--- src/rtl/spi_rom_line_fetcher.sv ---
// spi_rom_line_fetcher: reads one line of DATA_BYTES bytes from an SPI flash
// (mode 0, SCLK = clk/2, active-high chip select) into a byte-addressable
// line buffer that the pixel stage reads by index.
//
// Optional feature: define FAST_READ_EN to use the 0x0B fast-read command,
// which inserts 8 dummy SPI bits between the address and the data.
//
// Ports:
//   clk, reset     system clock; synchronous active-low reset
//   start, addr    fetch request (sampled only in IDLE) and start byte address
//   busy, done     busy from acceptance through DONE; done is a 1-cycle pulse
//   spi_cs         chip select (active high)
//   spi_sclk       SPI clock, idles low
//   spi_mosi       command/address bits, MSB first
//   spi_miso       ROM data in
//   rd_idx         line buffer read index
//   rd_data        line buffer byte at rd_idx (combinational)
module spi_rom_line_fetcher #(
  parameter int unsigned IDX_W     = 4,
  parameter int unsigned ADDR_BITS = 24
) (
  input  logic                 clk,
  input  logic                 reset,
  input  logic                 start,
  input  logic [ADDR_BITS-1:0] addr,
  output logic                 busy,
  output logic                 done,
  output logic                 spi_cs,
  output logic                 spi_sclk,
  output logic                 spi_mosi,
  input  logic                 spi_miso,
  input  logic [IDX_W-1:0]     rd_idx,
  output logic [7:0]           rd_data
);

  localparam int unsigned DATA_BYTES = 2 ** IDX_W;
  localparam int unsigned DATA_BITS  = 8 * DATA_BYTES;
  localparam int unsigned SR_W       = 8 + ADDR_BITS;
  localparam int unsigned CNT_W      = ((IDX_W + 3) > $clog2(ADDR_BITS)) ?
                                       (IDX_W + 3) : $clog2(ADDR_BITS);
`ifdef FAST_READ_EN
  localparam logic [7:0] CMD_BYTE = 8'h0B;
`else
  localparam logic [7:0] CMD_BYTE = 8'h03;
`endif

  typedef enum logic [2:0] {
    S_IDLE, S_CMD, S_ADDR, S_DUMMY, S_DATA, S_DONE
  } state_t;

  state_t            state_q, state_d;
  logic              cs_q, cs_d;
  logic              sclk_q, sclk_d;
  logic              mosi_q, mosi_d;
  logic              busy_q, busy_d;
  logic              done_q, done_d;
  logic [SR_W-1:0]   sr_q, sr_d;
  logic [CNT_W-1:0]  cnt_q, cnt_d;
  logic [6:0]        rx_q, rx_d;
  logic [7:0]        line_q [DATA_BYTES];
  logic [7:0]        line_d [DATA_BYTES];
  logic              last_bit;

  // Last bit of the current shifting state.
  always_comb begin
    last_bit = 1'b0;
    case (state_q)
      S_CMD:   last_bit = (cnt_q == CNT_W'(7));
      S_ADDR:  last_bit = (cnt_q == CNT_W'(ADDR_BITS - 1));
      S_DUMMY: last_bit = (cnt_q == CNT_W'(7));
      S_DATA:  last_bit = (cnt_q == CNT_W'(DATA_BITS - 1));
      default: last_bit = 1'b0;
    endcase
  end

  // Next-state and output logic.
  always_comb begin
    state_d = state_q;
    cs_d    = cs_q;
    sclk_d  = sclk_q;
    mosi_d  = mosi_q;
    busy_d  = busy_q;
    done_d  = 1'b0;
    sr_d    = sr_q;
    cnt_d   = cnt_q;
    rx_d    = rx_q;
    line_d  = line_q;

    case (state_q)
      S_IDLE: begin
        busy_d = 1'b0;
        if (start) begin
          state_d = S_CMD;
          cs_d    = 1'b1;
          busy_d  = 1'b1;
          sclk_d  = 1'b0;
          mosi_d  = CMD_BYTE[7];
          // Remaining bits queue behind the first; the trailing zero feeds
          // MOSI low once the address has gone out.
          sr_d    = {CMD_BYTE[6:0], addr, 1'b0};
          cnt_d   = '0;
        end
      end

      S_DONE: begin
        state_d = S_IDLE;
        busy_d  = 1'b0;
      end

      default: begin
        if (!sclk_q) begin
          // End of phase A: SCLK rises, ROM data is sampled.
          sclk_d = 1'b1;
          if (state_q == S_DATA) begin
            rx_d = {rx_q[5:0], spi_miso};
            if (cnt_q[2:0] == 3'd7) begin
              line_d[cnt_q[IDX_W+2:3]] = {rx_q, spi_miso};
            end
          end
        end else begin
          // End of phase B: SCLK falls, MOSI advances to the next bit.
          sclk_d = 1'b0;
          cnt_d  = cnt_q + CNT_W'(1);
          mosi_d = sr_q[SR_W-1];
          sr_d   = sr_q << 1;
          if (last_bit) begin
            cnt_d = '0;
            case (state_q)
              S_CMD:   state_d = S_ADDR;
`ifdef FAST_READ_EN
              S_ADDR:  state_d = S_DUMMY;
`else
              S_ADDR:  state_d = S_DATA;
`endif
              S_DUMMY: state_d = S_DATA;
              default: begin
                state_d = S_DONE;
                cs_d    = 1'b0;
                mosi_d  = 1'b0;
                done_d  = 1'b1;
              end
            endcase
          end
        end
      end
    endcase
  end

  // State register with synchronous active-low reset.
  always_ff @(posedge clk) begin
    if (!reset) begin
      state_q <= S_IDLE;
      cs_q    <= 1'b0;
      sclk_q  <= 1'b0;
      mosi_q  <= 1'b0;
      busy_q  <= 1'b0;
      done_q  <= 1'b0;
      sr_q    <= '0;
      cnt_q   <= '0;
      rx_q    <= '0;
      for (int i = 0; i < int'(DATA_BYTES); i++) line_q[i] <= 8'h00;
    end else begin
      state_q <= state_d;
      cs_q    <= cs_d;
      sclk_q  <= sclk_d;
      mosi_q  <= mosi_d;
      busy_q  <= busy_d;
      done_q  <= done_d;
      sr_q    <= sr_d;
      cnt_q   <= cnt_d;
      rx_q    <= rx_d;
      line_q  <= line_d;
    end
  end

  assign spi_cs   = cs_q;
  assign spi_sclk = sclk_q;
  assign spi_mosi = mosi_q;
  assign busy     = busy_q;
  assign done     = done_q;
  assign rd_data  = line_q[rd_idx];

endmodule

--- config.mk ---
export PLATFORM = ihp-sg13g2
export DESIGN_NAME = spi_rom_line_fetcher
export DESIGN_NICKNAME = d
export VERILOG_FILES = /design/src/rtl/spi_rom_line_fetcher.sv
export SDC_FILE = /design/constraint.sdc
export NUM_CORES = 1
export LEC_CHECK = 0
export BUFFER_PORTS_ARGS = -buffer_cell sg13g2_buf_2
export CELL_PAD_IN_SITES_DETAIL_PLACEMENT = 0
export CELL_PAD_IN_SITES_GLOBAL_PLACEMENT = 1
export CORE_MARGIN = 35
export CORE_UTILIZATION = 54
export CTS_CLUSTER_DIAMETER = 60
export DETAILED_ROUTE_END_ITERATION = 10
export PLACE_DENSITY_LB_ADDON = 0.1
export SKIP_LAST_GASP = 1
export SYNTH_ARGS = -nofsm -noshare
export SYNTH_HDL_FRONTEND = slang
export SYNTH_SLANG_ARGS = --single-unit
--- constraint.sdc ---
create_clock -name clk -period 3 [get_ports clk]
set_input_delay 0.15 -clock clk [delete_from_list [all_inputs] [get_ports clk]]
set_output_delay 0.15 -clock clk [all_outputs]
set_load 0.01 [all_outputs]
==> out/summary.txt, run 1 <==
final clock skew -> 0.00504 ns
max-fanout violation count -> 1
RSZ-0062 raised after global routing -> no
Clk pwr share -> 0.397
first-pass GRT wire length -> 49800 microns
most common library cells after synthesis -> 181 x dfrbpq_1, 106 x a21oi_1, 102 x nand2_1
cell family with most CP delay -> simple AND/OR/NAND/NOR gates
Post-DRT Antenna Nets -> 0
crit-path max FO -> 8
Final min period -> 2.01 ns
dpl hpwl -> 23900 microns
switching part of the total -> 0.155
Die H -> 247 microns
worst-case vdd ir drop -> 0.00340 V
Critical Path Max Stage Delay -> 0.47 ns
max-slew violations -> 0
P&R area growth vs syn -> 19.2%
vias in the first global route -> 7348
postcts setup bufs -> 0
Flop pwr share -> 0.559
pin count of the biggest net entering global routing -> 17
Slew HR -> 0.732
fillcell total -> 1497
synthesized area -> 0.0170 sq mm
initial antenna violation count -> 0
GRT overflow -> 0
Pleak -> 766 nW
Buf+Inv Stages, Crit Path -> 1
final core utilization -> 0.657
max cap viols -> 0
Row Count -> 46
core area -> 0.0308 sq mm
highest clock rate -> 498 MHz
P_sw -> 0.923 mW
synth unique cells -> 35
Critical Path AT -> 2.26 ns
worst-margin pin slew -> 0.672 ns
dominant cell type by area after synthesis -> dfrbpq_1
vias per cell -> 5.76
clk sinks -> 181
H-tree depth -> 5
Fin. Hold Viols -> 0
Main synth FF type -> dfrbpq_1
Pwr Total -> 5.96 mW
synthesized netlist cell count -> 907
initial core utilization -> 0.551
Yosys reg bits -> 181
Ports -> 45
share of layout cells above drive strength 1 -> 0.0957
Worst-path clk slew -> 0.03 ns
final hold slack -> 0.0351 ns
GRT Util Overall -> 0.0693
violated checks -> fanout limit
WS Path Type -> flip-flop to flip-flop
final wirelength -> 32100 microns
Root Driver -> buf_8
CP Launch Type -> flip-flop
Antenna diodes -> 0
WL/cell -> 26.7 microns
number of well taps -> 0
clock latency on the worst-skew pair -> 0.37 ns
initial drt markers -> 315
Yosys top cell area share -> 0.522
total die area -> 0.0612 sq mm
CP endpoint kind -> flip-flop
DRC -> 0
cts bufs inserted -> 49
# resized after CTS -> 0
Die Wd -> 247 microns
First-pass DRT Iterations -> 4
count leader, synth -> dfrbpq_1
Final WS setup -> 0.991 ns
R2R cell count -> 7
combinational cell fraction of total power -> 0.045
TNS Setup -> 0 ns
Via Count -> 6918
post-synthesis sequential area ratio -> 0.522
synth top area cells -> dfrbpq_1 52%, mux4_1 9.0%, mux2_1 6.6%
RD Place Congestion -> 0.479
critical path depth -> 7
internal power -> 5.04 mW
clock buffer depth -> 3
hold path depth -> 3
nets -> 1225
Tcrit/Tclk final -> 0.670
worst hold path class -> input port to flip-flop
Yosys warning total -> 1
PortBufs -> 44
Req. time, crit path -> 3.25 ns
Final setup viols -> 0
status -> finished, violations left
Crit-path slowest cell -> nand3_1
Mapped Avg Cell Area -> 18.7 sq um
pre-CTS setup slack -> 1.03 ns
Power Density -> 294 mW/mm^2
crit-path cells -> and3_1 > nand4_1 > buf_1 > nor3_2 > nand3_1 > mux2_1 > and2_1
CTS tree -> built
[logic make-up (layout without fill, tap and decap cells)]
family,Yosys count,in the layout,synth area share
AO/OA/AOI/OAI,143,143,0.0793
XOR/XNOR,5,5,0.00427
buffers and inverters,98,213,0.0479
flip-flops,181,181,0.522
multiplexers,102,102,0.156
other,1,181,0.000427
AND/OR/NAND/NOR,377,377,0.190
[power groups by stage]
stage	clock network (mW)	logic, mW	registers [mW]
2_1_floorplan	0	0.205	3.36
5_1_grt	2.50	0.293	3.33
4_1_cts	2.39	0.264	3.33
3_3_place_gp	0	0.261	3.36
3_5_place_dp	0	0.262	3.36
6_report	2.36	0.266	3.33
[cell usage in the layout (no fill, tap or decap), drive strengths merged, types with 4 or more instances in the layout]
| cell | instances |
|---|---|
| o21ai | 21 |
| nor2 | 73 |
| inv | 17 |
| nor2b | 4 |
| buf | 194 |
| xor2 | 4 |
| nor3 | 40 |
| a22oi | 9 |
| and2 | 42 |
| nand2b | 62 |
| a21oi | 109 |
| nand2 | 110 |
| mux2 | 62 |
| nand4 | 5 |
| nand3 | 30 |
| tiehi | 181 |
| dfrbpq | 181 |
| mux4 | 40 |
[timing repair]
action / in CTS / in global routing
endpoints found under the hold margin: 2 / 0
hold buffers: 2 / 0
endpoints found under the setup margin: 0 / 0
[flip-flops by register name, indices dropped and copies added, names as in the netlist]
signal and flops:
done 1, busy 1, cnt_q 7, state_q 3
spi_sclk 1, sr_q 31, spi_mosi 1, line_q 128
rx_q 7, spi_cs 1
[layer usage]
metal | up-vias | track usage | routed length [microns]
Metal1 | 3704 | - | -
Metal2 | 3090 | 0.167 | 16600
Metal3 | 122 | 0.115 | 14500
Metal4 | 2 | 0 | 919
Metal5 | - | 0 | 0
[layout make-up]
class                   count  area (sq um)  area share
repair buffers            147          1170      0.0579
tie cells                 181          1310      0.0649
flip-flops and latches    181          8870       0.438
clock buffers              49          1500      0.0743
multi-input cells         627          7290       0.360
clock inverters            11          59.9     0.00296
inverters                   6          32.7     0.00161
[per-stage QoR]
step	area (sq um)	instances
final	20200	1202
after CTS	20200	1202
after global routing	20200	1202
after global placement	18600	1140
after floorplan	18300	1087
after detailed placement	18600	1140
[worst register-to-register path: cells and delay by family, from the launching register on]
| family | cells | stage delay, ns |
|---|---|---|
| buffers and inverters | 1 | 0.22 |
| flip-flops | 1 | 0.22 |
| AND/OR/NAND/NOR | 5 | 1.20 |
| multiplexers | 1 | 0.25 |
[worst paths after layout]
| kind | from | to | slack, ns |
|---|---|---|---|
| max reg2reg | cnt_q[0] | line_q[55] | 0.99 |
| min reg2reg | line_q[61] | line_q[61] | 0.29 |
| max | cnt_q[0] | line_q[55] | 0.99 |
| min | reset | line_q[123] | 0.04 |
No activity file was read; power rests on OpenSTA's default activity.
==> run 2, diff against run 1 <==
--- a/config.mk
+++ b/config.mk
@@ -9,7 +9,7 @@
 export CELL_PAD_IN_SITES_DETAIL_PLACEMENT = 0
 export CELL_PAD_IN_SITES_GLOBAL_PLACEMENT = 1
 export CORE_MARGIN = 35
-export CORE_UTILIZATION = 54
+export CORE_UTILIZATION = 46
 export CTS_CLUSTER_DIAMETER = 60
 export DETAILED_ROUTE_END_ITERATION = 10
 export PLACE_DENSITY_LB_ADDON = 0.1
==> constraint.sdc (replaced) <==
create_clock -name clk -period 1.75 [get_ports clk]
set_input_delay 0.0875 -clock clk [delete_from_list [all_inputs] [get_ports clk]]
set_output_delay 0.0875 -clock clk [all_outputs]
set_load 0.01 [all_outputs]
==> out/summary.txt, run 2 (same netlist as run 1, synthesis figures left out) <==
uppermost layer routed -> Metal4
# resized after CTS -> 0 (unchanged)
WS Path Type -> flip-flop to flip-flop
clk sinks -> 181 (unchanged)
DRC -> 0 (unchanged)
hold_buf cts -> 24 (+22)
Placed Area -> 0.0189 sq mm (+1.1%)
Antenna diodes -> 0 (unchanged)
Metal4 WL post-DR -> 1000 microns (+9.1%)
total die area -> 0.0687 sq mm (+12%)
max cap viols -> 0 (unchanged)
most frequent cells in the layout -> 181 x dfrbpq_1, 181 x tiehi, 112 x buf_1
worst-margin pin slew -> 0.399 ns (-0.273 ns)
Final setup viols -> 0 (unchanged)
Buf+Inv Stages, Crit Path -> 2 (+1)
CTS tree -> built
worst-case vdd ir drop -> 0.00604 V (+78%)
Req. time, crit path -> 2.00 ns (-1.25 ns)
dpl hpwl -> 24900 microns (+4.3%)
max-slew violations -> 0 (unchanged)
H-tree depth -> 5 (unchanged)
nets -> 1270 (+3.7%)
CP endpoint kind -> flip-flop
Final min period -> 1.60 ns (-0.409 ns)
initial core utilization -> 0.468 (-0.0834)
number of well taps -> 0 (unchanged)
vias per cell -> 5.62 (-2.4%)
clock latency on the worst-skew pair -> 0.37 ns (about the same)
initial antenna violation count -> 0 (unchanged)
pin count of the biggest net entering global routing -> 17 (unchanged)
Pleak -> 1080 nW (+41%)
Power Density -> 494 mW/mm^2 (+68%)
violated checks -> fanout limit
CP Launch Type -> flip-flop
Critical Path AT -> 1.85 ns (-0.41 ns)
fillcell total -> 1935 (+29%)
worst hold path class -> input port to flip-flop
crit-path max FO -> 8 (unchanged)
RSZ-0062 raised after global routing -> no
GRT Util Overall -> 0.0641 (-0.00523)
crit-path cells -> and3_1 > nand4_1 > buf_1 > or2_1 > nor3_2 > buf_1 > nand2b_1 > a21oi_2
post-route cell area -> 0.0208 sq mm (+2.8%)
cts bufs inserted -> 49 (unchanged)
final clock skew -> 0.00760 ns (+0.00256 ns)
Row Count -> 50 (+8.7%)
postcts setup bufs -> 0 (unchanged)
biggest regs -> line_q: 128 flops, sr_q: 31 flops
share of layout cells above drive strength 1 -> 0.101 (+0.00537)
Metal3 routed WL -> 15400 microns (+6.0%)
highest clock rate -> 625 MHz (+26%)
Top reg by flops -> line_q
Root Driver -> buf_8
WL/cell -> 26.6 microns (-0.26%)
max-fanout violation count -> 1 (unchanged)
final hold slack -> 0.0205 ns (-0.0146 ns)
Worst-path clk slew -> 0.03 ns (about the same)
PortBufs -> 44 (unchanged)
Slew HR -> 0.841 (+0.109)
routed length on Metal2 -> 16800 microns (+0.98%)
Via Count -> 7007 (+1.3%)
final wirelength -> 33200 microns (+3.5%)
cell family with most CP delay -> simple AND/OR/NAND/NOR gates
clock buffer depth -> 3 (unchanged)
Post-DRT Antenna Nets -> 0 (unchanged)
P&R area growth vs syn -> 22.6%
initial drt markers -> 286 (-9.2%)
first-pass GRT wire length -> 51800 microns (+4.1%)
status -> finished, violations left
First-pass DRT Iterations -> 4 (unchanged)
core area -> 0.0363 sq mm (+18%)
vias in the first global route -> 7525 (+2.4%)
max FFs per register -> 128 (unchanged)
Worst path most repeated cell -> buf_1
Tcrit/Tclk final -> 0.914 (+0.245)
Die Wd -> 262 microns (+6.0%)
Crit-path slowest cell -> dfrbpq_1
Fin. Hold Viols -> 0 (unchanged)
Die H -> 262 microns (+6.0%)
Ports -> 45 (unchanged)
Critical Path Max Stage Delay -> 0.23 ns (-0.24 ns)
RD Place Congestion -> 0.500 (+4.2%)
GRT overflow -> 0 (unchanged)
TNS Setup -> 0 ns (unchanged)
==> run 2: path summary, 6_finish.rpt <==
| path | endpoint | slack (ns) | startpoint | cells past startpoint |
|---|---|---|---|---|
| max reg2reg | line_q[11] | 0.15 | cnt_q[0] | 8 |
| max | line_q[11] | 0.15 | cnt_q[0] | 8 |
| min reg2reg | line_q[42] | 0.29 | line_q[42] | 2 |
| min | sr_q[16] | 0.02 | addr[15] | 4 |
==> run 2: routing by layer <==
layer	track usage	up-vias
Metal4	0.000679	0
Metal2	0.149	3127
Metal1	-	3788
Metal3	0.110	92
Metal5	0	-
==> run 2: area by class of cell <==
type	count	area, sq um	share of cell area
Inverter	6	32.7	0.00157
Clock buffer	49	1500	0.0723
Sequential cell	181	8870	0.426
Multi-Input combinational cell	627	7290	0.350
Tie cell	181	1310	0.0631
Clock inverter	11	59.9	0.00288
Timing Repair Buffer	192	1740	0.0838
==> run 2: power by group <==
group | switching [mW] | internal, mW | total (mW)
logic | 0.245 | 0.255 | 0.501
registers | 0.0238 | 5.68 | 5.71
clock network | 1.34 | 2.73 | 4.07
total | 1.61 | 8.67 | 10.3
==> run 2: stage by stage <==
stage	cells	util	worst slack, ns	power [mW]
2_1_floorplan	1087	-	0.350	6.10
3_3_place_gp	1163	0.520	0.212	6.22
3_5_place_dp	1163	0.520	0.170	6.22
4_1_cts	1247	0.574	0.172	10.3
5_1_grt	1247	0.574	0.0449	10.6
6_report	1247	0.574	0.150	10.3
==> run 2: worst min-delay path: cells and delay by family <==
kind / cells / cell delay (ns)
muxes: 1 / 0.11
buffers and inverters: 1 / 0.06
and+or+nand+nor: 2 / 0.10
==> run 3, diff against run 2 <==
--- a/config.mk
+++ b/config.mk
@@ -9,10 +9,11 @@
 export CELL_PAD_IN_SITES_DETAIL_PLACEMENT = 0
 export CELL_PAD_IN_SITES_GLOBAL_PLACEMENT = 1
 export CORE_MARGIN = 35
-export CORE_UTILIZATION = 46
+export CORE_UTILIZATION = 51
 export CTS_CLUSTER_DIAMETER = 60
 export DETAILED_ROUTE_END_ITERATION = 10
 export PLACE_DENSITY_LB_ADDON = 0.1
+export SETUP_SLACK_MARGIN = 0.15
 export SKIP_LAST_GASP = 1
 export SYNTH_ARGS = -nofsm -noshare
 export SYNTH_HDL_FRONTEND = slang
==> constraint.sdc (replaced) <==
create_clock -name clk -period 1.7 [get_ports clk]
set_input_delay 0.085 -clock clk [delete_from_list [all_inputs] [get_ports clk]]
set_output_delay 0.085 -clock clk [all_outputs]
set_load 0.01 [all_outputs]
==> out/summary.txt, run 3 (same netlist as run 1, synthesis figures left out) <==
RD Place Congestion -> 0.503 (+0.72%)
Worst-path clk slew -> 0.03 ns (about the same)
Via Count -> 7025 (+0.26%)
Antenna diodes -> 0 (unchanged)
cell family with most CP delay -> simple AND/OR/NAND/NOR gates
crit-path max FO -> 8 (unchanged)
final wirelength -> 32500 microns (-1.9%)
first-pass GRT wire length -> 51000 microns (-1.5%)
worst hold path class -> input port to flip-flop
Slew HR -> 0.834 (-0.00691)
cts bufs inserted -> 49 (unchanged)
Crit-path slowest cell -> dfrbpq_1
WS Path Type -> flip-flop to flip-flop
Post-Layout Cell Count -> 1251 (+0.32%)
biggest regs -> line_q: 128 flops, sr_q: 31 flops
WL/cell -> 26.0 microns (-2.2%)
Die H -> 252 microns (-3.7%)
clk sinks -> 181 (unchanged)
final clock skew -> 0.00887 ns (+0.00127 ns)
Die Wd -> 252 microns (-3.7%)
CP Launch Type -> flip-flop
Tcrit/Tclk final -> 0.894 (-0.0199)
Critical Path AT -> 1.77 ns (-0.08 ns)
Req. time, crit path -> 1.95 ns (-0.05 ns)
crit-path cells -> and3_1 > nand4_1 > buf_4 > nor2_1 > nand2_1 > buf_1 > mux2_1 > and2_1
Final setup viols -> 0 (unchanged)
First-pass DRT Iterations -> 4 (unchanged)
Row Count -> 47 (-6.0%)
TNS Setup -> 0 ns (unchanged)
highest clock rate -> 658 MHz (+5.2%)
max cap viols -> 0 (unchanged)
core area -> 0.0324 sq mm (-11%)
Pleak -> 832 nW (-23%)
Power Density -> 505 mW/mm^2 (+2.2%)
switching part of the total -> 0.157 (about the same)
GRT Util Overall -> 0.0669 (+0.00275)
internal power -> 8.93 mW (+3.0%)
Final min period -> 1.52 ns (-0.0796 ns)
share of layout cells above drive strength 1 -> 0.117 (+0.0157)
Top reg by flops -> line_q
dpl hpwl -> 24200 microns (-2.7%)
violated checks -> fanout limit
nets -> 1274 (+0.31%)
CP endpoint kind -> flip-flop
Ports -> 45 (unchanged)
max-slew violations -> 0 (unchanged)
max FFs per register -> 128 (unchanged)
max-fanout violation count -> 1 (unchanged)
Flop pwr share -> 0.555 (about the same)
H-tree depth -> 5 (unchanged)
vias per cell -> 5.62 (about the same)
worst-case vdd ir drop -> 0.0121 V (+100%)
status -> finished, violations left
P_sw -> 1.66 mW (+3.1%)
Clk pwr share -> 0.396 (about the same)
Root Driver -> buf_8
number of well taps -> 0 (unchanged)
initial drt markers -> 309 (+8.0%)
Buf+Inv Stages, Crit Path -> 2 (unchanged)
total die area -> 0.0637 sq mm (-7.2%)
combinational cell fraction of total power -> 0.049 (about the same)
GRT overflow -> 0 (unchanged)
initial core utilization -> 0.524 (+0.0561)
clock latency on the worst-skew pair -> 0.37 ns (about the same)
worst-margin pin slew -> 0.416 ns (+0.0173 ns)
clock buffer depth -> 3 (unchanged)
Post-DRT Antenna Nets -> 0 (unchanged)
RSZ-0062 raised after global routing -> yes
CTS tree -> built
Fin. Hold Viols -> 0 (unchanged)
P&R area growth vs syn -> 23.6%
placed insts -> 1161 (-0.17%)
initial antenna violation count -> 0 (unchanged)
Critical Path Max Stage Delay -> 0.22 ns (about the same)
vias in the first global route -> 7543 (+0.24%)
pin count of the biggest net entering global routing -> 17 (unchanged)
most frequent cells in the layout -> 181 x dfrbpq_1, 181 x tiehi, 105 x a21oi_1
DRC -> 0 (unchanged)
PortBufs -> 44 (unchanged)
## run 3: layout make-up
class	instances	area, sq um
inverter	6	32.7
clock inverter	11	59.9
tie	181	1310
sequential	181	8870
clock buffer	49	1500
fill	1605	11400
timing repair buffer	196	1910
multi-input combinational	627	7310
## run 3: power groups by stage
| stage | Clock [mW] | Combinational (mW) | Sequential (mW) |
|---|---|---|---|
| after detailed placement | 0 | 0.479 | 5.93 |
| after floorplan | 0 | 0.362 | 5.92 |
| after global placement | 0 | 0.480 | 5.93 |
| final | 4.19 | 0.521 | 5.88 |
| after CTS | 4.23 | 0.514 | 5.88 |
| after global routing | 4.41 | 0.577 | 5.88 |
## run 3: metrics by stage
step           power, mW  hold WS [ns]  worst slack, ns   util  cell area (sq um)
5_1_grt             10.9        0.0159           0.0683  0.648              21000
2_1_floorplan       6.28         0.213            0.300      -              18300
6_report            10.6        0.0270            0.180  0.648              21000
3_3_place_gp        6.41         0.282            0.191  0.584              18900
4_1_cts             10.6       0.00223            0.158  0.645              20900
3_5_place_dp        6.41         0.286            0.119  0.584              18900
## run 3: per-layer routing
layer / global-route usage / wire, microns
Metal5: 0 / 35
Metal4: 0.000463 / 386
Metal3: 0.112 / 14900
Metal2: 0.159 / 17200
## run 3: tightest hold or removal path, stage by stage
cell    delay (ns)
buf_2         0.06
mux2_1        0.11
nor2_1        0.06
nor3_1        0.05
## run 3: path summary, 6_finish.rpt
kind                   start         end  slack (ns)  depth (start not counted)
setup / recovery    cnt_q[0]  line_q[85]        0.18                          8
hold / removal       addr[5]     sr_q[6]        0.03                          4
setup reg to reg    cnt_q[0]  line_q[85]        0.18                          8
hold reg to reg   line_q[43]  line_q[43]        0.29                          2
## run 3: what timing repair did
item / in CTS / in global routing
hold endpoints to repair: 30 / 1
hold buffers: 24 / 1
setup endpoints to repair: 8 / 78
resized for setup: 1 / 9
pin swaps: 0 / 2
setup buffers: 0 / 5
